===== config.mk =====
export PLATFORM = ihp-sg13g2
export DESIGN_NAME = shift_decode_stage
export DESIGN_NICKNAME = d
export VERILOG_FILES = /design/src/rtl/shift_pkg.sv /design/src/rtl/shift_decode.sv /design/src/rtl/shift_decode_stage.sv
export SDC_FILE = /design/constraint.sdc
export NUM_CORES = 1
export LEC_CHECK = 0
export BUFFER_PORTS_ARGS = -buffer_cell sg13g2_buf_2
export CAP_MARGIN = 15
export CORE_ASPECT_RATIO = 1.5
export CORE_MARGIN = 24
export CORE_UTILIZATION = 30
export CTS_BUF_LIST = sg13g2_buf_4
export DETAILED_ROUTE_END_ITERATION = 10
export PLACE_DENSITY_LB_ADDON = 0.12
export SLEW_MARGIN = 20
export SYNTH_ARGS = -nofsm -noshare
export SYNTH_HDL_FRONTEND = slang
export SYNTH_SLANG_ARGS = --single-unit

===== constraint.sdc =====
create_clock -name clk -period 1.4 [get_ports clk]
set_clock_uncertainty 0.15 [all_clocks]
set_input_delay 0.07 -clock clk [delete_from_list [all_inputs] [get_ports clk]]
set_output_delay 0.07 -clock clk [all_outputs]
set_load 0.02 [all_outputs]

===== src/rtl/shift_pkg.sv =====
// Shared definitions for the shift decode/issue stage.
//   - shifter control (aluc) encodings
//   - MIPS R-type opcode and shift funct codes
//   - shift_op_t: the operand bundle handed to the barrel shifter
package shift_pkg;

    // Shifter control: bit 1 = logical, bit 0 = left
    localparam logic [1:0] ALUC_SRA = 2'b00;
    localparam logic [1:0] ALUC_SLA = 2'b01;
    localparam logic [1:0] ALUC_SRL = 2'b10;
    localparam logic [1:0] ALUC_SLL = 2'b11;

    localparam logic [5:0] OPC_RTYPE  = 6'b000000;

    localparam logic [5:0] FUNCT_SLL  = 6'b000000;
    localparam logic [5:0] FUNCT_SRL  = 6'b000010;
    localparam logic [5:0] FUNCT_SRA  = 6'b000011;
    localparam logic [5:0] FUNCT_SLLV = 6'b000100;
    localparam logic [5:0] FUNCT_SRLV = 6'b000110;
    localparam logic [5:0] FUNCT_SRAV = 6'b000111;

    typedef struct packed {
        logic [31:0] a;
        logic [4:0]  b;
        logic [1:0]  aluc;
        logic [4:0]  rd;
    } shift_op_t;

    // Value the output register takes on reset
    localparam shift_op_t OP_RESET = '{a: 32'h0, b: 5'h0, aluc: ALUC_SLL, rd: 5'h0};

endpackage


===== src/rtl/shift_decode.sv =====
// Combinational decoder for R-type shift instructions.
// Ports:
//   instr  [31:0] in  : MIPS instruction word
//   rs_val [31:0] in  : value of register rs (only [4:0] used, as variable shift amount)
//   rt_val [31:0] in  : value of register rt (data to shift)
//   op            out : decoded shifter operands (a, b, aluc, rd)
//   legal         out : instruction is one of sll/srl/sra/sllv/srlv/srav
module shift_decode
    import shift_pkg::*;
(
    input  logic [31:0] instr,
    input  logic [31:0] rs_val,
    input  logic [31:0] rt_val,
    output shift_op_t   op,
    output logic        legal
);

    // rs/rt register fields and upper rs_val bits are not needed here
    logic unused_bits;
    assign unused_bits = ^{rs_val[31:5], instr[25:16]};

    always_comb begin
        op.a    = rt_val;
        op.rd   = instr[15:11];
        op.b    = instr[10:6];
        op.aluc = ALUC_SLL;
        legal   = 1'b0;
        if (instr[31:26] == OPC_RTYPE) begin
            case (instr[5:0])
                FUNCT_SLL: begin
                    legal   = 1'b1;
                    op.aluc = ALUC_SLL;
                end
                FUNCT_SRL: begin
                    legal   = 1'b1;
                    op.aluc = ALUC_SRL;
                end
                FUNCT_SRA: begin
                    legal   = 1'b1;
                    op.aluc = ALUC_SRA;
                end
                FUNCT_SLLV: begin
                    legal   = 1'b1;
                    op.aluc = ALUC_SLL;
                    op.b    = rs_val[4:0];
                end
                FUNCT_SRLV: begin
                    legal   = 1'b1;
                    op.aluc = ALUC_SRL;
                    op.b    = rs_val[4:0];
                end
                FUNCT_SRAV: begin
                    legal   = 1'b1;
                    op.aluc = ALUC_SRA;
                    op.b    = rs_val[4:0];
                end
                default: ;
            endcase
        end
    end

endmodule


===== src/rtl/shift_decode_stage.sv =====
// Decode/issue stage in front of the 32-bit barrel shifter.
// Legal shift instructions are decoded into shifter operands and passed through a
// 2-entry skid buffer (main + skid); illegal instructions are consumed and counted.
// Ports:
//   clk, rst_n              : clock, async active-low reset
//   flush                   : synchronous kill of all buffered entries
//   in_valid / in_ready     : upstream handshake (in_ready is a flop output)
//   instr, rs_val, rt_val   : instruction and register operands
//   out_valid / out_ready   : downstream handshake
//   out_a, out_b, out_aluc, out_rd : shifter operands from the main register
//   illegal_pulse           : one-cycle pulse after an illegal instruction is consumed
//   illegal_cnt             : saturating illegal-instruction count
module shift_decode_stage
    import shift_pkg::*;
#(
    parameter int unsigned ILL_CNT_W = 8
) (
    input  logic                 clk,
    input  logic                 rst_n,
    input  logic                 flush,
    input  logic                 in_valid,
    output logic                 in_ready,
    input  logic [31:0]          instr,
    input  logic [31:0]          rs_val,
    input  logic [31:0]          rt_val,
    output logic                 out_valid,
    input  logic                 out_ready,
    output logic [31:0]          out_a,
    output logic [4:0]           out_b,
    output logic [1:0]           out_aluc,
    output logic [4:0]           out_rd,
    output logic                 illegal_pulse,
    output logic [ILL_CNT_W-1:0] illegal_cnt
);

    shift_op_t dec_op;
    logic      dec_legal;

    shift_decode u_decode (
        .instr  (instr),
        .rs_val (rs_val),
        .rt_val (rt_val),
        .op     (dec_op),
        .legal  (dec_legal)
    );

    logic                 main_valid_q, main_valid_d;
    shift_op_t            main_op_q, main_op_d;
    logic                 skid_valid_q, skid_valid_d;
    shift_op_t            skid_op_q, skid_op_d;
    logic                 ill_pulse_q;
    logic [ILL_CNT_W-1:0] ill_cnt_q, ill_cnt_d;

    logic accept, acc_legal, acc_illegal, emit;

    // in_ready comes straight from the skid flop: no path from out_ready
    assign in_ready    = ~skid_valid_q;
    assign accept      = in_valid & in_ready;
    assign acc_legal   = accept & dec_legal;
    assign acc_illegal = accept & ~dec_legal;
    assign emit        = main_valid_q & out_ready;

    always_comb begin
        main_valid_d = main_valid_q;
        main_op_d    = main_op_q;
        skid_valid_d = skid_valid_q;
        skid_op_d    = skid_op_q;
        if (flush) begin
            // Data is left in place; only the valids are killed
            main_valid_d = 1'b0;
            skid_valid_d = 1'b0;
        end else if (!main_valid_q || emit) begin
            // Main is free this edge: refill from skid first to keep FIFO order.
            // A full skid implies in_ready=0, so no accept competes with it.
            if (skid_valid_q) begin
                main_valid_d = 1'b1;
                main_op_d    = skid_op_q;
                skid_valid_d = 1'b0;
            end else begin
                main_valid_d = acc_legal;
                if (acc_legal) begin
                    main_op_d = dec_op;
                end
            end
        end else if (acc_legal) begin
            // Main is stalled; skid is known empty because we accepted
            skid_valid_d = 1'b1;
            skid_op_d    = dec_op;
        end
    end

    always_comb begin
        ill_cnt_d = ill_cnt_q;
        if (acc_illegal && (ill_cnt_q != {ILL_CNT_W{1'b1}})) begin
            ill_cnt_d = ill_cnt_q + ILL_CNT_W'(1);
        end
    end

    always_ff @(posedge clk or negedge rst_n) begin
        if (!rst_n) begin
            main_valid_q <= 1'b0;
            main_op_q    <= OP_RESET;
            skid_valid_q <= 1'b0;
            skid_op_q    <= OP_RESET;
            ill_pulse_q  <= 1'b0;
            ill_cnt_q    <= '0;
        end else begin
            main_valid_q <= main_valid_d;
            main_op_q    <= main_op_d;
            skid_valid_q <= skid_valid_d;
            skid_op_q    <= skid_op_d;
            ill_pulse_q  <= acc_illegal;
            ill_cnt_q    <= ill_cnt_d;
        end
    end

    assign out_valid     = main_valid_q;
    assign out_a         = main_op_q.a;
    assign out_b         = main_op_q.b;
    assign out_aluc      = main_op_q.aluc;
    assign out_rd        = main_op_q.rd;
    assign illegal_pulse = ill_pulse_q;
    assign illegal_cnt   = ill_cnt_q;

endmodule


===== ihp-sg13g2_excerpts/config.mk =====
# Excerpt of ihp-sg13g2/config.mk
# A value set with ?= is a default, which the design's own settings replace.
export DONT_USE_CELLS += \
sg13g2_lgcp_1 \
sg13g2_sighold \
sg13g2_slgcp_1 \
sg13g2_dfrbp_2
export CORE_MARGIN ?= 17.5
export PLACE_DENSITY ?= 0.65
export MIN_ROUTING_LAYER    ?= Metal2
export MAX_ROUTING_LAYER    ?= Metal5

===== ihp-sg13g2_excerpts/tech.lef =====
# Excerpt of ihp-sg13g2/lef/sg13g2_tech.lef
LAYER Metal1
  TYPE ROUTING ;
  DIRECTION HORIZONTAL ;
  PITCH 0.42 ;
  WIDTH 0.16 ;
END Metal1
LAYER Metal2
  TYPE ROUTING ;
  DIRECTION VERTICAL ;
  PITCH 0.48 ;
  WIDTH 0.20 ;
END Metal2
LAYER Metal3
  TYPE ROUTING ;
  DIRECTION HORIZONTAL ;
  PITCH 0.42 ;
  WIDTH 0.20 ;
END Metal3
LAYER Metal4
  TYPE ROUTING ;
  DIRECTION VERTICAL ;
  PITCH 0.48 ;
  WIDTH 0.20 ;
END Metal4
LAYER Metal5
  TYPE ROUTING ;
  DIRECTION HORIZONTAL ;
  PITCH 0.42 ;
  WIDTH 0.20 ;
END Metal5
# Excerpt of ihp-sg13g2/lef/sg13g2_stdcell.lef
SITE CoreSite
  CLASS CORE ;
  SIZE 0.48 BY 3.78 ;
END CoreSite

===== ihp-sg13g2_excerpts/setRC.tcl =====
# Excerpt of ihp-sg13g2/setRC.tcl
# kohm/um and pF/um, for estimates until the routed wires are extracted.
set_layer_rc -layer Metal2 -resistance 2.53519E-03 -capacitance 1.69121E-04
set_layer_rc -layer Metal3 -resistance 1.54329E-03 -capacitance 1.82832E-04
set_layer_rc -layer Metal4 -resistance 6.31424E-04 -capacitance 1.66454E-04
set_layer_rc -layer Metal5 -resistance 6.84051E-04 -capacitance 8.57431E-05
set_wire_rc -signal -resistance 2.07259E-03 -capacitance 1.73072E-04
set_wire_rc -clock -resistance 2.48603E-03 -capacitance 1.44812E-04

===== ihp-sg13g2_excerpts/cells.lib =====
/* Excerpt of the cell library that the flow read, with its values unchanged. It holds, for a
   selection of cell families, the type with the most instances after synthesis of run 1. It also
   covers part of the worst setup path after synthesis of run 1. Delay tables are given for some
   arcs of that path. Where several tables fit an arc's edges, the slowest sets its delay; tables
   that set no delay on this path are left out. Everything else is left out. */
/* ihp-sg13g2/lib/sg13g2_stdcell_typ_1p20V_25C.lib */
library (sg13g2_stdcell_typ_1p20V_25C) {
  delay_model : table_lookup;
  capacitive_load_unit (1,pf);
  leakage_power_unit : "1pW";
  time_unit : "1ns";
  voltage_unit : "1V";
  nom_temperature : 25;
  nom_voltage : 1.2;
  operating_conditions (sg13g2_stdcell_typ_1p20V_25C) {
    process : 1;
    temperature : 25;
    voltage : 1.2;
  }
  lu_table_template (TIMING_DELAY_7x7ds1) {
    variable_1 : input_net_transition;
    variable_2 : total_output_net_capacitance;
  }
  cell (sg13g2_buf_1) {
    area : 7.2576;
    pin (X) {
      direction : "output";
      function : "A";
      max_capacitance : 0.3;
      timing () {
        related_pin : "A";
        timing_sense : positive_unate;
        timing_type : combinational;
        cell_rise (TIMING_DELAY_7x7ds1) {
          index_1 ("0.0186, 0.0966, 0.174, 0.3294, 0.6408, 1.263, 2.5074");
          index_2 ("0.001, 0.0234, 0.039, 0.0648, 0.108, 0.18, 0.3");
          values ( \
            "0.0497009, 0.115315, 0.158891, 0.230819, 0.350969, 0.551218, 0.884669", \
            "0.0829743, 0.149228, 0.192875, 0.26469, 0.385024, 0.585176, 0.91895", \
            "0.103788, 0.170779, 0.214343, 0.286279, 0.406452, 0.606907, 0.940268", \
            "0.132908, 0.202704, 0.246186, 0.317797, 0.437829, 0.63809, 0.971759", \
            "0.172056, 0.249008, 0.292117, 0.363637, 0.483223, 0.683356, 1.01661", \
            "0.224761, 0.315172, 0.358203, 0.429152, 0.5489, 0.747993, 1.08054", \
            "0.295565, 0.406667, 0.45348, 0.525325, 0.64542, 0.845755, 1.1786" \
          );
        }
      }
    }
    pin (A) {
      direction : "input";
      capacitance : 0.00226339;
    }
  }
  cell (sg13g2_dfrbpq_1) {
    area : 48.9888;
    cell_leakage_power : 510.516;
    pin (Q) {
      direction : "output";
      function : "IQ";
      max_capacitance : 0.3;
      timing () {
        related_pin : "CLK";
        timing_sense : non_unate;
        timing_type : rising_edge;
        cell_rise (TIMING_DELAY_7x7ds1) {
          index_1 ("0.0186, 0.0966, 0.174, 0.3294, 0.6408, 1.263, 2.5074");
          index_2 ("0.001, 0.0234, 0.039, 0.0648, 0.108, 0.18, 0.3");
          values ( \
            "0.156312, 0.221556, 0.264872, 0.336742, 0.456284, 0.655461, 0.98727", \
            "0.193883, 0.259702, 0.303134, 0.374646, 0.494267, 0.693571, 1.02603", \
            "0.219552, 0.28525, 0.328671, 0.400172, 0.519756, 0.718981, 1.05283", \
            "0.258003, 0.323679, 0.367198, 0.438686, 0.558207, 0.75734, 1.0894", \
            "0.313349, 0.378983, 0.422406, 0.494019, 0.613563, 0.812697, 1.14462", \
            "0.389671, 0.455303, 0.498808, 0.570266, 0.689911, 0.889149, 1.22102", \
            "0.492522, 0.55849, 0.601935, 0.673454, 0.793027, 0.992345, 1.32417" \
          );
        }
      }
    }
    pin (CLK) {
      direction : "input";
      capacitance : 0.00276968;
    }
    pin (D) {
      direction : "input";
      capacitance : 0.00141962;
    }
    pin (RESET_B) {
      direction : "input";
      capacitance : 0.00508666;
    }
    ff (IQ,IQN) {
      clear : "RESET_B'";
      clocked_on : "CLK";
      next_state : "D";
    }
  }
  cell (sg13g2_mux2_1) {
    area : 18.144;
    cell_leakage_power : 246.339;
    pin (X) {
      direction : "output";
      function : "(!S*A0)+(S*A1)";
      max_capacitance : 0.3;
      timing () {
        related_pin : "S";
        timing_sense : negative_unate;
        timing_type : combinational;
        when : "(A0 * !A1)";
        cell_fall (TIMING_DELAY_7x7ds1) {
          index_1 ("0.0186, 0.0966, 0.174, 0.3294, 0.6408, 1.263, 2.5074");
          index_2 ("0.001, 0.0234, 0.039, 0.0648, 0.108, 0.18, 0.3");
          values ( \
            "0.138607, 0.204684, 0.240811, 0.299048, 0.395457, 0.555442, 0.821987", \
            "0.171992, 0.237997, 0.274246, 0.332492, 0.428918, 0.58914, 0.855724", \
            "0.193266, 0.259153, 0.295551, 0.353757, 0.450214, 0.610351, 0.876965", \
            "0.223782, 0.289763, 0.326061, 0.384371, 0.480781, 0.640974, 0.90745", \
            "0.268417, 0.334422, 0.370815, 0.429111, 0.525507, 0.685743, 0.952196", \
            "0.330238, 0.396961, 0.433315, 0.491585, 0.588106, 0.748273, 1.01484", \
            "0.412935, 0.481315, 0.517845, 0.576458, 0.672935, 0.833431, 1.0999" \
          );
        }
      }
    }
    pin (A0) {
      direction : "input";
      capacitance : 0.00278055;
    }
    pin (A1) {
      direction : "input";
      capacitance : 0.00288461;
    }
    pin (S) {
      direction : "input";
      capacitance : 0.00505031;
    }
  }
  cell (sg13g2_nand2_1) {
    area : 7.2576;
    cell_leakage_power : 81.2456;
    pin (Y) {
      direction : "output";
      function : "!(A*B)";
      max_capacitance : 0.3;
    }
    pin (A) {
      direction : "input";
      capacitance : 0.00288593;
    }
    pin (B) {
      direction : "input";
      capacitance : 0.00297812;
    }
  }
}

# Cells and area after synthesis of run 1, for the excerpt's cell types
[synth_cells_by_type]
columns = ["lib_cell", "n", "total_area_um2"]
rows = [
  ["mux2_1", 145, 2630.9],
  ["dfrbpq_1", 99, 4849.9],
  ["nand2_1", 11, 79.8],
  ["buf_1", 6, 43.5],
  ["other types (20)", 52, 647.7],
  ["total", 313, 8251.9],
]

# Cell delays on the worst setup path before layout of run 1
# Ideal clock, no wire load.
[synth_path_start]
path_type = "reg2reg"
launch_clk_at_ns = 0.0000
[synth_arcs]
columns = ["lib_cell", "pins", "edges", "in_slew_ns", "fanout", "load_cap_pF", "arc_delay_ns", "out_arrival_ns"]
rows = [
  ["dfrbpq_1", "CLK -> Q", "rise -> rise", 0.0000, 1, 0.0023, 0.1511, 0.1511],
  ["buf_1", "A -> X", "rise -> rise", 0.0221, 9, 0.0389, 0.1601, 0.3112],
  ["buf_1", "A -> X", "rise -> rise", 0.1661, 10, 0.0398, 0.2142, 0.5254],
  ["buf_1", "A -> X", "rise -> rise", 0.1702, 10, 0.0510, 0.2466, 0.7721],
  ["mux2_1", "S -> X", "rise -> fall", 0.2154, 1, 0.0028, 0.2068, 0.9789],
  ["mux2_1", "A1 -> X", "fall -> fall", 0.0350, 1, 0.0014, 0.1051, 1.0840],
]
[synth_path_end]
arrival_time_ns = 1.0840
t_required_ns = 1.1279
path_slack_ns = 0.0440

==> results of run 1 <==
timing repair:
item | in CTS | in global routing
setup buffers | 0 | 1
endpoints found under the hold margin | 99 | 0
hold buffers | 57 | 0
endpoints found under the setup margin | 0 | 1
state kept, by name, indices dropped and copies added (netlist names):
| name | cells |
|---|---|
| skid_op_q | 44 |
| out_valid | 1 |
| illegal_cnt | 8 |
| out_b | 5 |
| out_a | 32 |
| skid_valid_q | 1 |
| illegal_pulse | 1 |
| out_aluc | 2 |
| out_rd | 5 |
final timing paths:
check,start,endpoint,depth (start not counted)
hold / removal,instr[27],skid_valid_q$_DFFE_PN0P_,6
min in group asynchronous,rst_n,out_a[21]$_DFFE_PN0P_,2
max in group asynchronous,rst_n,out_a[0]$_DFFE_PN0P_,4
setup reg to reg,illegal_cnt[1]$_DFFE_PN0P_,illegal_cnt[3]$_DFFE_PN0P_,5
hold reg to reg,skid_op_q[6]$_DFFE_PN1P_,skid_op_q[6]$_DFFE_PN1P_,2
setup / recovery,illegal_cnt[1]$_DFFE_PN0P_,illegal_cnt[3]$_DFFE_PN0P_,5
cell usage after synthesis:
master,instances
buf_1,6
xnor2_1,4
dfrbpq_1,99
and4_1,2
nand2_1,11
nand4_1,3
nor2b_1,4
or3_1,1
mux2_1,145
buf_2,1
buf_8,9
or4_1,1
nor3_1,2
or2_1,1
o21ai_1,6
xor2_1,1
a21oi_1,1
nor4_2,1
buf_4,1
nand3_1,3
inv_1,6
and2_1,1
nor2_1,3
a22oi_1,1
metrics by stage:
step	total power [mW]	hold WS, ns
2_1_floorplan	4.25	-0.0273
3_3_place_gp	4.49	0.0591
3_5_place_dp	4.50	0.0533
4_1_cts	5.73	0.0326
5_1_grt	5.88	0.0421
6_report	5.66	0.0530
power by group:
part | internal [mW] | switching (mW)
Sequential | 3.95 | 0.0649
Combinational | 0.285 | 0.225
Clock | 0.473 | 0.661
critical path: stages, from the launching register on:
cell and delay (ns):
dfrbpq_1 0.22, and4_1 0.13, and2_1 0.08, nor3_1 0.27
nand4_1 0.20, xnor2_1 0.12
area by class of cell:
class,count,share of cell area
Clock buffer,17,0.0225
Clock inverter,13,0.00646
Inverter,6,0.00298
Multi-Input combinational cell,191,0.282
Sequential cell,99,0.443
Timing Repair Buffer,231,0.243
kinds of logic after synthesis:
group / after synthesis
DFF: 99
AOI/OAI and AO/OA: 8
muxes: 145
buffers and inverters: 23
and+or+nand+nor: 33
xor gates and xnor gates: 5
per-layer routing:
metal / GRT usage / vias up / wire (um) / share of wire
Metal1: - / 1679 / - / -
Metal2: 0.125 / 1423 / 9040 / 0.53
Metal3: 0.0850 / 12 / 7840 / 0.46
Metal4: 0.00168 / 0 / 153 / 0.0090
Metal5: 0 / - / 0 / 0
==> PnR_summary.wiki, run 1 <==
{| class="wikitable"
! Metric !! Value
|-
| Worst vdd ir || 0.00460 V
|-
| Tap Count || 0
|-
| Largest fanout of any net on the critical path || 5
|-
| Skew-Pair Late Insertion Delay || 0.30 ns
|-
| Slew at the pin closest to its max-slew limit || 0.331 ns
|-
| Synthesis warning total || 1
|-
| Clock period minus worst slack || 1.29 ns
|-
| Y dimension of the die || 251 um
|-
| Total number of placement rows || 53
|-
| Synthesized area per cell || 26.4 um2
|-
| Die boundary width || 183 um
|-
| Basic-gate share of the synthesized area counting and, or, nand and nor cells || 0.0378
|-
| Endpoint class of the critical path || register
|-
| Worst slew margin || 0.868
|-
| Maximum Capacitance Violations || 0
|-
| Placed instance area || 9700 um2
|-
| Number of max-fanout violations in the final report || 1
|-
| Data required time at the worst endpoint || 1.43 ns
|-
| Seq/Total Area, Yosys || 0.588
|-
| Total negative setup slack || 0 ns
|-
| Number of buffers created by CTS || 17
|-
| Post-Syn Nets || 414
|-
| Violation count after the first detailed-route iteration || 67
|-
| Area share of the leading cell type in the synthesized netlist || 0.588
|-
| Setup slack of the critical path after layout || 0.113 ns
|-
| Netlist area before placement || 8250 um2
|-
| Ratio of routed vias to standard cells || 5.59
|-
| DRT Pass-1 Iters || 4
|-
| Synth area leader || dfrbpq_1
|-
| Cell count after synthesis || 313
|-
| Initial Util || 0.304
|-
| Cell area after layout || 11000 um2
|-
| Antenna viol nets, final || 0
|-
| Final standard cell count with taps included and fillers excluded || 557
|-
| Finished Core Util || 0.404
|-
| Initial antenna violation count || 0
|-
| Root cell of the clock tree || buf_4
|-
| Violated checks || max-fanout violations
|-
| Count of placed standard cells including taps || 469
|-
| Final cycle utilization of the critical path || 0.919
|-
| Aggregate global routing overflow || 0
|-
| Weighted congestion reported at the end of routability-driven placement || 0.548
|-
| Floorplan Core Area || 27100 um2
|-
| Overall global routing resource usage || 0.0519
|-
| Via count || 3114
|-
| Dominant combinational cell family by area after synthesis || multiplexers
|-
| Leading cell type in the layout, fill and taps excluded || mux2_1
|-
| CTS resizes || 0
|-
| Total wirelength of the detailed-routed design || 17000 um
|-
| ANT cells || 0
|-
| Global-route wire length before repair || 26000 um
|-
| Crit Path Category || reg -> reg
|-
| Filler cell count in the final layout || 1639
|-
| Clock Pin Slew Worst Setup and Hold Paths || 0.05 ns
|-
| Layout area overhead || 32.7%
|-
| Setup slack on the worst flop-to-flop path || 0.11 ns
|-
| Net count of the finished layout || 647
|-
| CTS tree || built
|-
| Worst path arrival time || 1.32 ns
|-
| Detailed-placement wirelength estimate || 13200 um
|-
| Multi-input logic area || 3090 um2
|-
| H-tree levels || 4
|-
| Largest net degree at the start of global routing || 17
|-
| Average wire per standard cell || 30.6 um
|-
| Post-detailed-route DRC marker count || 0
|-
| Worst Setup Slack post-DPL || -0.164 ns
|-
| Most frequent cells in the layout || mux2_1 (145), buf_2 (134), dfrbpq_1 (99), dlygate4sd3_1 (57), buf_4 (25)
|-
| Share of final-layout standard cells stronger than drive strength 1 || 0.303
|-
| Worst min path class || in -> reg
|-
| Number of hold violations in the final report || 0
|-
| Area used by sequential logic in the layout || 4850 um2
|-
| Overall die area || 46100 um2
|-
| Compound-Gate Fraction of Synth Area || 0.00901
|-
| Xor/xnor share of the synthesized area || 0.00880
|-
| Count of pins on the block boundary || 156
|-
| Setup violation total in the final timing report || 0
|-
| Portion of netlist area occupied by mux cells || 0.319
|-
| Synth unique cells || 24
|-
| Port Buffer Count || 118
|-
| Via count of the first global-routing pass || 3588
|-
| Upper clock frequency limit || 777 MHz
|-
| Setup repair after global routing missed its margin || false
|-
| Lkg Pwr || 1090 nW
|-
| Biggest area contributors in the synthesized netlist || dfrbpq_1 (59%), mux2_1 (32%), buf_8 (2.6%)
|-
| Maximum buffer depth of the clock tree || 2
|-
| Crit start category || register
|-
| Status || finished with violations
|-
| FF+latch count, synth || 99
|-
| Power per cell area || 516 nW/um2
|-
| Slew Limit Fails || 0
|-
| Clk sink count || 99
|}
Power figures use the tool's default switching activity.
==> inputs of run 2 (changes only) <==
--- a/config.mk
+++ b/config.mk
@@ -7,11 +7,12 @@
 export LEC_CHECK = 0
 export BUFFER_PORTS_ARGS = -buffer_cell sg13g2_buf_2
 export CAP_MARGIN = 15
-export CORE_ASPECT_RATIO = 1.5
+export CORE_ASPECT_RATIO = 0.75
 export CORE_MARGIN = 24
 export CORE_UTILIZATION = 30
 export CTS_BUF_LIST = sg13g2_buf_4
 export DETAILED_ROUTE_END_ITERATION = 10
+export GPL_TIMING_DRIVEN = 0
 export PLACE_DENSITY_LB_ADDON = 0.12
 export SLEW_MARGIN = 20
 export SYNTH_ARGS = -nofsm -noshare
==> run 2 against run 1 <==
  * The flow still finishes with violations (max-fanout violations)
  * Die area is 0.36% lower
  * Sequential power barely moved
  * Via count shrank 0.96%
  * Highest routed layer unchanged
  * Largest cell class unchanged
  * Combinational power down 4.9%
  * Clock-buffer cell count unchanged
==> PnR_summary.wiki, run 2 (synthesis results as in run 1) <==
{| class="wikitable"
! Metric !! Value
|-
| Count of pins on the block boundary || 156
|-
| Number of flip-flops under the largest register name || 44
|-
| Via count || 3084
|-
| Detailed-placement wirelength estimate || 14000 um
|-
| Power per cell area || 513 nW/um2
|-
| Slew Limit Fails || 0
|-
| Total wirelength of the detailed-routed design || 18300 um
|-
| Global-route wire length before repair || 27600 um
|-
| Maximum buffer depth of the clock tree || 2
|-
| Y dimension of the die || 192 um
|-
| Floorplan Core Area || 26700 um2
|-
| Post-detailed-route DRC marker count || 0
|-
| Setup slack of the critical path after layout || 0.106 ns
|-
| Net count of the finished layout || 641
|-
| ANT cells || 0
|-
| Placed instance area || 9550 um2
|-
| Cell area after layout || 11000 um2
|-
| Clock Pin Slew Worst Setup and Hold Paths || 0.05 ns
|-
| Port Buffer Count || 118
|-
| Crit Path Category || reg -> reg
|-
| Multi-input logic area || 3100 um2
|-
| Clk sink count || 99
|-
| Overall global routing resource usage || 0.0546
|-
| DRT Pass-1 Iters || 4
|-
| Via count of the first global-routing pass || 3599
|-
| Number of max-fanout violations in the final report || 1
|-
| Total negative setup slack || 0 ns
|-
| Root cell of the clock tree || buf_4
|-
| Total number of placement rows || 37
|-
| Worst path arrival time || 1.33 ns
|-
| Number of buffers created by CTS || 17
|-
| Skew-Pair Late Insertion Delay || 0.30 ns
|-
| Layout area overhead || 33.2%
|-
| Filler cell count in the final layout || 1594
|-
| Antenna viol nets, final || 0
|-
| Slew at the pin closest to its max-slew limit || 0.260 ns
|-
| Weighted congestion reported at the end of routability-driven placement || 0.522
|-
| Average wire per standard cell || 33.2 um
|-
| CTS tree || built
|-
| Upper clock frequency limit || 773 MHz
|-
| Final standard cell count with taps included and fillers excluded || 551
|-
| Aggregate global routing overflow || 0
|-
| Overall die area || 45900 um2
|-
| Violation count after the first detailed-route iteration || 115
|-
| Share of final-layout standard cells stronger than drive strength 1 || 0.310
|-
| Die boundary width || 240 um
|-
| Biggest register || skid_op_q
|-
| Worst min path class || in -> reg
|-
| Worst vdd ir || 0.00548 V
|-
| Status || finished with violations
|-
| Tap Count || 0
|-
| Maximum Capacitance Violations || 0
|-
| Clock period minus worst slack || 1.29 ns
|-
| Worst Setup Slack post-DPL || -0.742 ns
|-
| Metal4 Wirelength || 50 um
|-
| Initial Util || 0.309
|-
| H-tree levels || 4
|-
| Crit start category || register
|-
| Setup repair after global routing missed its margin || false
|-
| Data required time at the worst endpoint || 1.44 ns
|-
| Area used by sequential logic in the layout || 4850 um2
|-
| Initial antenna violation count || 0
|-
| Most frequent cells in the layout || mux2_1 (145), buf_2 (123), dfrbpq_1 (98), dlygate4sd3_1 (54), buf_4 (25)
|-
| Largest net degree at the start of global routing || 17
|-
| Number of hold violations in the final report || 0
|-
| Final cycle utilization of the critical path || 0.924
|-
| Lkg Pwr || 1070 nW
|-
| Leading cell type in the layout, fill and taps excluded || mux2_1
|-
| Endpoint class of the critical path || register
|-
| Count of placed standard cells including taps || 463
|-
| Sum of routed wire segments on Metal2 || 9400 um
|-
| Total length of routed Metal3 wires || 8840 um
|-
| Violated checks || max-fanout violations
|-
| Setup violation total in the final timing report || 0
|-
| Ratio of routed vias to standard cells || 5.60
|-
| Largest fanout of any net on the critical path || 8
|-
| Worst slew margin || 0.896
|}
[run 2: path summary, 6_finish.rpt]
| kind | slack, ns | depth (start not counted) | endpoint | startpoint |
|---|---|---|---|---|
| worst max-delay path | 0.11 | 8 | skid_op_q[30]$_DFFE_PN0P_ | skid_valid_q$_DFFE_PN0P_ |
| worst min-delay path | 0.05 | 5 | out_b[2]$_DFFE_PN0P_ | instr[2] |
| worst max register to register | 0.11 | 8 | skid_op_q[30]$_DFFE_PN0P_ | skid_valid_q$_DFFE_PN0P_ |
| worst min register to register | 0.14 | 2 | skid_op_q[5]$_DFFE_PN1P_ | skid_op_q[5]$_DFFE_PN1P_ |
| max in group asynchronous | 0.18 | 6 | out_a[23]$_DFFE_PN0P_ | rst_n |
| min in group asynchronous | 0.16 | 3 | skid_valid_q$_DFFE_PN0P_ | rst_n |
[run 2: repair_timing]
action	CTS	global route
endpoints found under the hold margin	97	0
resized for setup	42	4
hold buffers	54	0
pin swaps	0	2
endpoints found under the setup margin	92	69
setup buffers	1	4
[run 2: final cells by class]
class | count | area share
Sequential cell | 99 | 0.441
Timing Repair Buffer | 209 | 0.219
Clock buffer | 17 | 0.0225
Multi-Input combinational cell | 191 | 0.282
Clock inverter | 13 | 0.00644
Inverter | 6 | 0.00314
Buffer | 16 | 0.0253
[run 2: power by group]
part,internal [mW],switching (mW)
clock network,0.473,0.662
registers,3.95,0.0739
logic,0.271,0.214
[run 2: per-layer routing]
layer	vias to the layer above	track usage	part of all wire
Metal1	1674	-	-
Metal5	-	0	0
Metal4	0	0	0.0027
Metal3	6	0.0987	0.48
Metal2	1404	0.122	0.51
[run 2: worst max-delay path: stages, from the launching register on]
cell and delay [ns]:
dfrbpq_2 0.20, buf_8 0.09, inv_2 0.04, nand4_1 0.14, buf_4 0.12, buf_8 0.10, buf_8 0.08, buf_4 0.11
mux2_1 0.14
[run 2: stage by stage]
stage	hold slack (ns)	power (mW)	util
final	0.0518	5.64	0.411
after global routing	0.0292	5.85	0.411
after CTS	0.0107	5.71	0.409
after detailed placement	0.0554	4.49	0.358
after global placement	0.0508	4.48	0.349
after floorplan	-0.0273	4.25	-
==> inputs of run 3 (changes only) <==
--- a/config.mk
+++ b/config.mk
@@ -5,7 +5,7 @@
 export SDC_FILE = /design/constraint.sdc
 export NUM_CORES = 1
 export LEC_CHECK = 0
-export BUFFER_PORTS_ARGS = -buffer_cell sg13g2_buf_2
+export BUFFER_PORTS_ARGS = -buffer_cell sg13g2_buf_4
 export CAP_MARGIN = 15
 export CORE_ASPECT_RATIO = 0.75
 export CORE_MARGIN = 24
@@ -13,7 +13,6 @@
 export CTS_BUF_LIST = sg13g2_buf_4
 export DETAILED_ROUTE_END_ITERATION = 10
 export GPL_TIMING_DRIVEN = 0
-export PLACE_DENSITY_LB_ADDON = 0.12
 export SLEW_MARGIN = 20
 export SYNTH_ARGS = -nofsm -noshare
 export SYNTH_HDL_FRONTEND = slang
==> run 3 against run 2 <==
  * The run still ends with max-fanout violations unresolved
  * Power grew 1.7%
  * Sequential share of layout area is 2.5 points lower
  * Utilization increased by 2.5 points
  * Clock-buffer cell count is the same
  * Global-route usage about the same
  * Worst hold slack got worse by 0.013 ns
  * Die area did not move
  * Cell area up 6.0%
  * Non-clock buffer count up 2
  * Worst setup slack got worse by 0.037 ns
  * Clock power about the same
==> PnR_summary.wiki, run 3 (synthesis results as in run 1) <==
{| class="wikitable"
! Metric !! Value
|-
| Port Buffer Count || 118
|-
| Weighted congestion reported at the end of routability-driven placement || 0.541
|-
| Data required time at the worst endpoint || 1.44 ns
|-
| Number of hold violations in the final report || 0
|-
| Global-route wire length before repair || 27500 um
|-
| Number of buffers created by CTS || 17
|-
| Upper clock frequency limit || 751 MHz
|-
| Number of flip-flops under the largest register name || 44
|-
| Post-detailed-route DRC marker count || 0
|-
| Setup violation total in the final timing report || 0
|-
| Via count of the first global-routing pass || 3646
|-
| Worst path arrival time || 1.37 ns
|-
| Total length of routed Metal3 wires || 9190 um
|-
| Via count || 3184
|-
| Overall global routing resource usage || 0.0543
|-
| Violated checks || max-fanout violations
|-
| Initial antenna violation count || 0
|-
| Status || finished with violations
|-
| Clk sink count || 99
|-
| Total negative setup slack || 0 ns
|-
| Final cycle utilization of the critical path || 0.951
|-
| Leading cell type in the layout, fill and taps excluded || mux2_1
|-
| Longest individual stage delay on the worst path || 0.35 ns
|-
| Hold path startpoint || instr[2]
|-
| Total wirelength of the detailed-routed design || 18400 um
|-
| Metal4 Wirelength || 58 um
|-
| Most frequent cells in the layout || mux2_1 (145), buf_4 (144), dfrbpq_1 (98), dlygate4sd3_1 (55), buf_1 (24)
|-
| Tap Count || 0
|-
| ANT cells || 0
|-
| Placed instance area || 10200 um2
|-
| Worst vdd ir || 0.00784 V
|-
| Sum of routed wire segments on Metal2 || 9110 um
|-
| Detailed-placement wirelength estimate || 14200 um
|-
| Overall die area || 45900 um2
|-
| H-tree levels || 4
|-
| Layout area overhead || 41.1%
|-
| Clock Pin Slew Worst Setup and Hold Paths || 0.06 ns
|-
| DRT Pass-1 Iters || 4
|-
| Metal4 Resource Use GR || 0
|-
| Global route hottest layer || Metal2
|-
| Skew-Pair Late Insertion Delay || 0.31 ns
|-
| Setup slack on the worst flop-to-flop path || 0.08 ns
|-
| Largest net degree at the start of global routing || 17
|-
| Cell area after layout || 11600 um2
|-
| Ratio of routed vias to standard cells || 5.76
|-
| Lkg Pwr || 1050 nW
|-
| Critical path startpoint || in_valid
|-
| Multi-input logic area || 3100 um2
|-
| Total number of placement rows || 37
|-
| Root cell of the clock tree || buf_4
|-
| Global-route Metal3 utilization || 0.0987
|-
| Aggregate global routing overflow || 0
|-
| Metal2 demand-to-capacity share in global routing || 0.121
|-
| Crit-path cells || dlygate4sd3_1, buf_4, nor2b_1, a22oi_1, nor2_2, buf_8, buf_8, buf_2, mux2_1
|-
| Slew at the pin closest to its max-slew limit || 0.246 ns
|-
| Worst reg2reg startpoint || skid_valid_q$_DFFE_PN0P_
|-
| Die boundary width || 240 um
|-
| Endpoint class of the critical path || register
|-
| Worst min path class || in -> reg
|-
| Largest fanout of any net on the critical path || 8
|-
| Power per cell area || 493 nW/um2
|-
| Maximum Capacitance Violations || 0
|-
| Biggest register || skid_op_q
|-
| Worst slew margin || 0.902
|-
| Setup repair after global routing missed its margin || false
|-
| Antenna viol nets, final || 0
|-
| Area used by sequential logic in the layout || 4850 um2
|-
| Count of pins on the block boundary || 156
|-
| Crit Path Category || in -> reg
|-
| Average wire per standard cell || 33.2 um
|-
| CTS tree || built
|-
| Maximum buffer depth of the clock tree || 2
|-
| Crit path top cell by count || buf_8
|-
| Finished Core Util || 0.436
|-
| Share of final-layout standard cells stronger than drive strength 1 || 0.307
|-
| Clock period minus worst slack || 1.33 ns
|-
| Filler cell count in the final layout || 1528
|-
| Y dimension of the die || 192 um
|-
| Slowest library cell on the worst path || dlygate4sd3_1
|-
| Crit start category || input pin
|-
| Net count of the finished layout || 643
|-
| Number of max-fanout violations in the final report || 1
|-
| Floorplan Core Area || 26700 um2
|-
| Slew Limit Fails || 0
|-
| Violation count after the first detailed-route iteration || 123
|-
| Initial Util || 0.309
|}
## run 3: changes by cell type in the layout (fill, tap and decap cells not counted), sizes merged
cell and delta:
buf +1, dlygate4sd3 +1
## run 3: final timing paths
kind                                        endpoint  cells past startpoint
min reg2reg                 skid_op_q[6]$_DFFE_PN1P_                      2
max                            out_a[24]$_DFFE_PN0P_                      9
max in group asynchronous      out_rd[1]$_DFFE_PN0P_                      5
min                             out_b[1]$_DFFE_PN0P_                      5
min in group asynchronous  skid_op_q[21]$_DFFE_PN0P_                      3
max reg2reg                    out_a[18]$_DFFE_PN0P_                      7
## run 3: layout make-up
cell class,instances,area share
Multi-Input combinational cell,191,0.267
Buffer,16,0.0237
Clock inverter,13,0.00608
Sequential cell,99,0.417
Clock buffer,17,0.0212
Inverter,6,0.00280
Timing Repair Buffer,211,0.263
## run 3: routing by layer
metal	vias up	share of wire
Metal2	1497	0.50
Metal5	-	0
Metal4	0	0.0032
Metal1	1676	-
Metal3	11	0.50
## run 3: where the power goes
part	internal [mW]	switching, mW
clock network	0.473	0.658
logic	0.357	0.220
registers	3.95	0.0823
total	4.78	0.960
## run 3: per-stage QoR
step,hold slack [ns],cells,setup slack [ns],power [mW]
after floorplan,-0.0273,313,0.0440,4.25
after global placement,0.0551,431,-0.285,4.55
after detailed placement,0.0666,463,-0.791,4.58
after CTS,0.0185,550,0.0147,5.79
after global routing,0.0213,553,0.00569,5.95
final,0.0392,553,0.0689,5.74
## run 3: timing repair
item,in CTS,in global routing
resized for setup,37,4
setup buffers,3,3
endpoints found under the setup margin,91,50
pin swaps,1,0
cloned,0,0
endpoints found under the hold margin,100,0
hold buffers,55,0
## run 3: worst max-delay path: cells and delay by family
kind / cells / cell delay, ns
compound gates: 1 / 0.11
buf+inv: 5 / 0.78
mux: 1 / 0.19
simple gates: 2 / 0.21
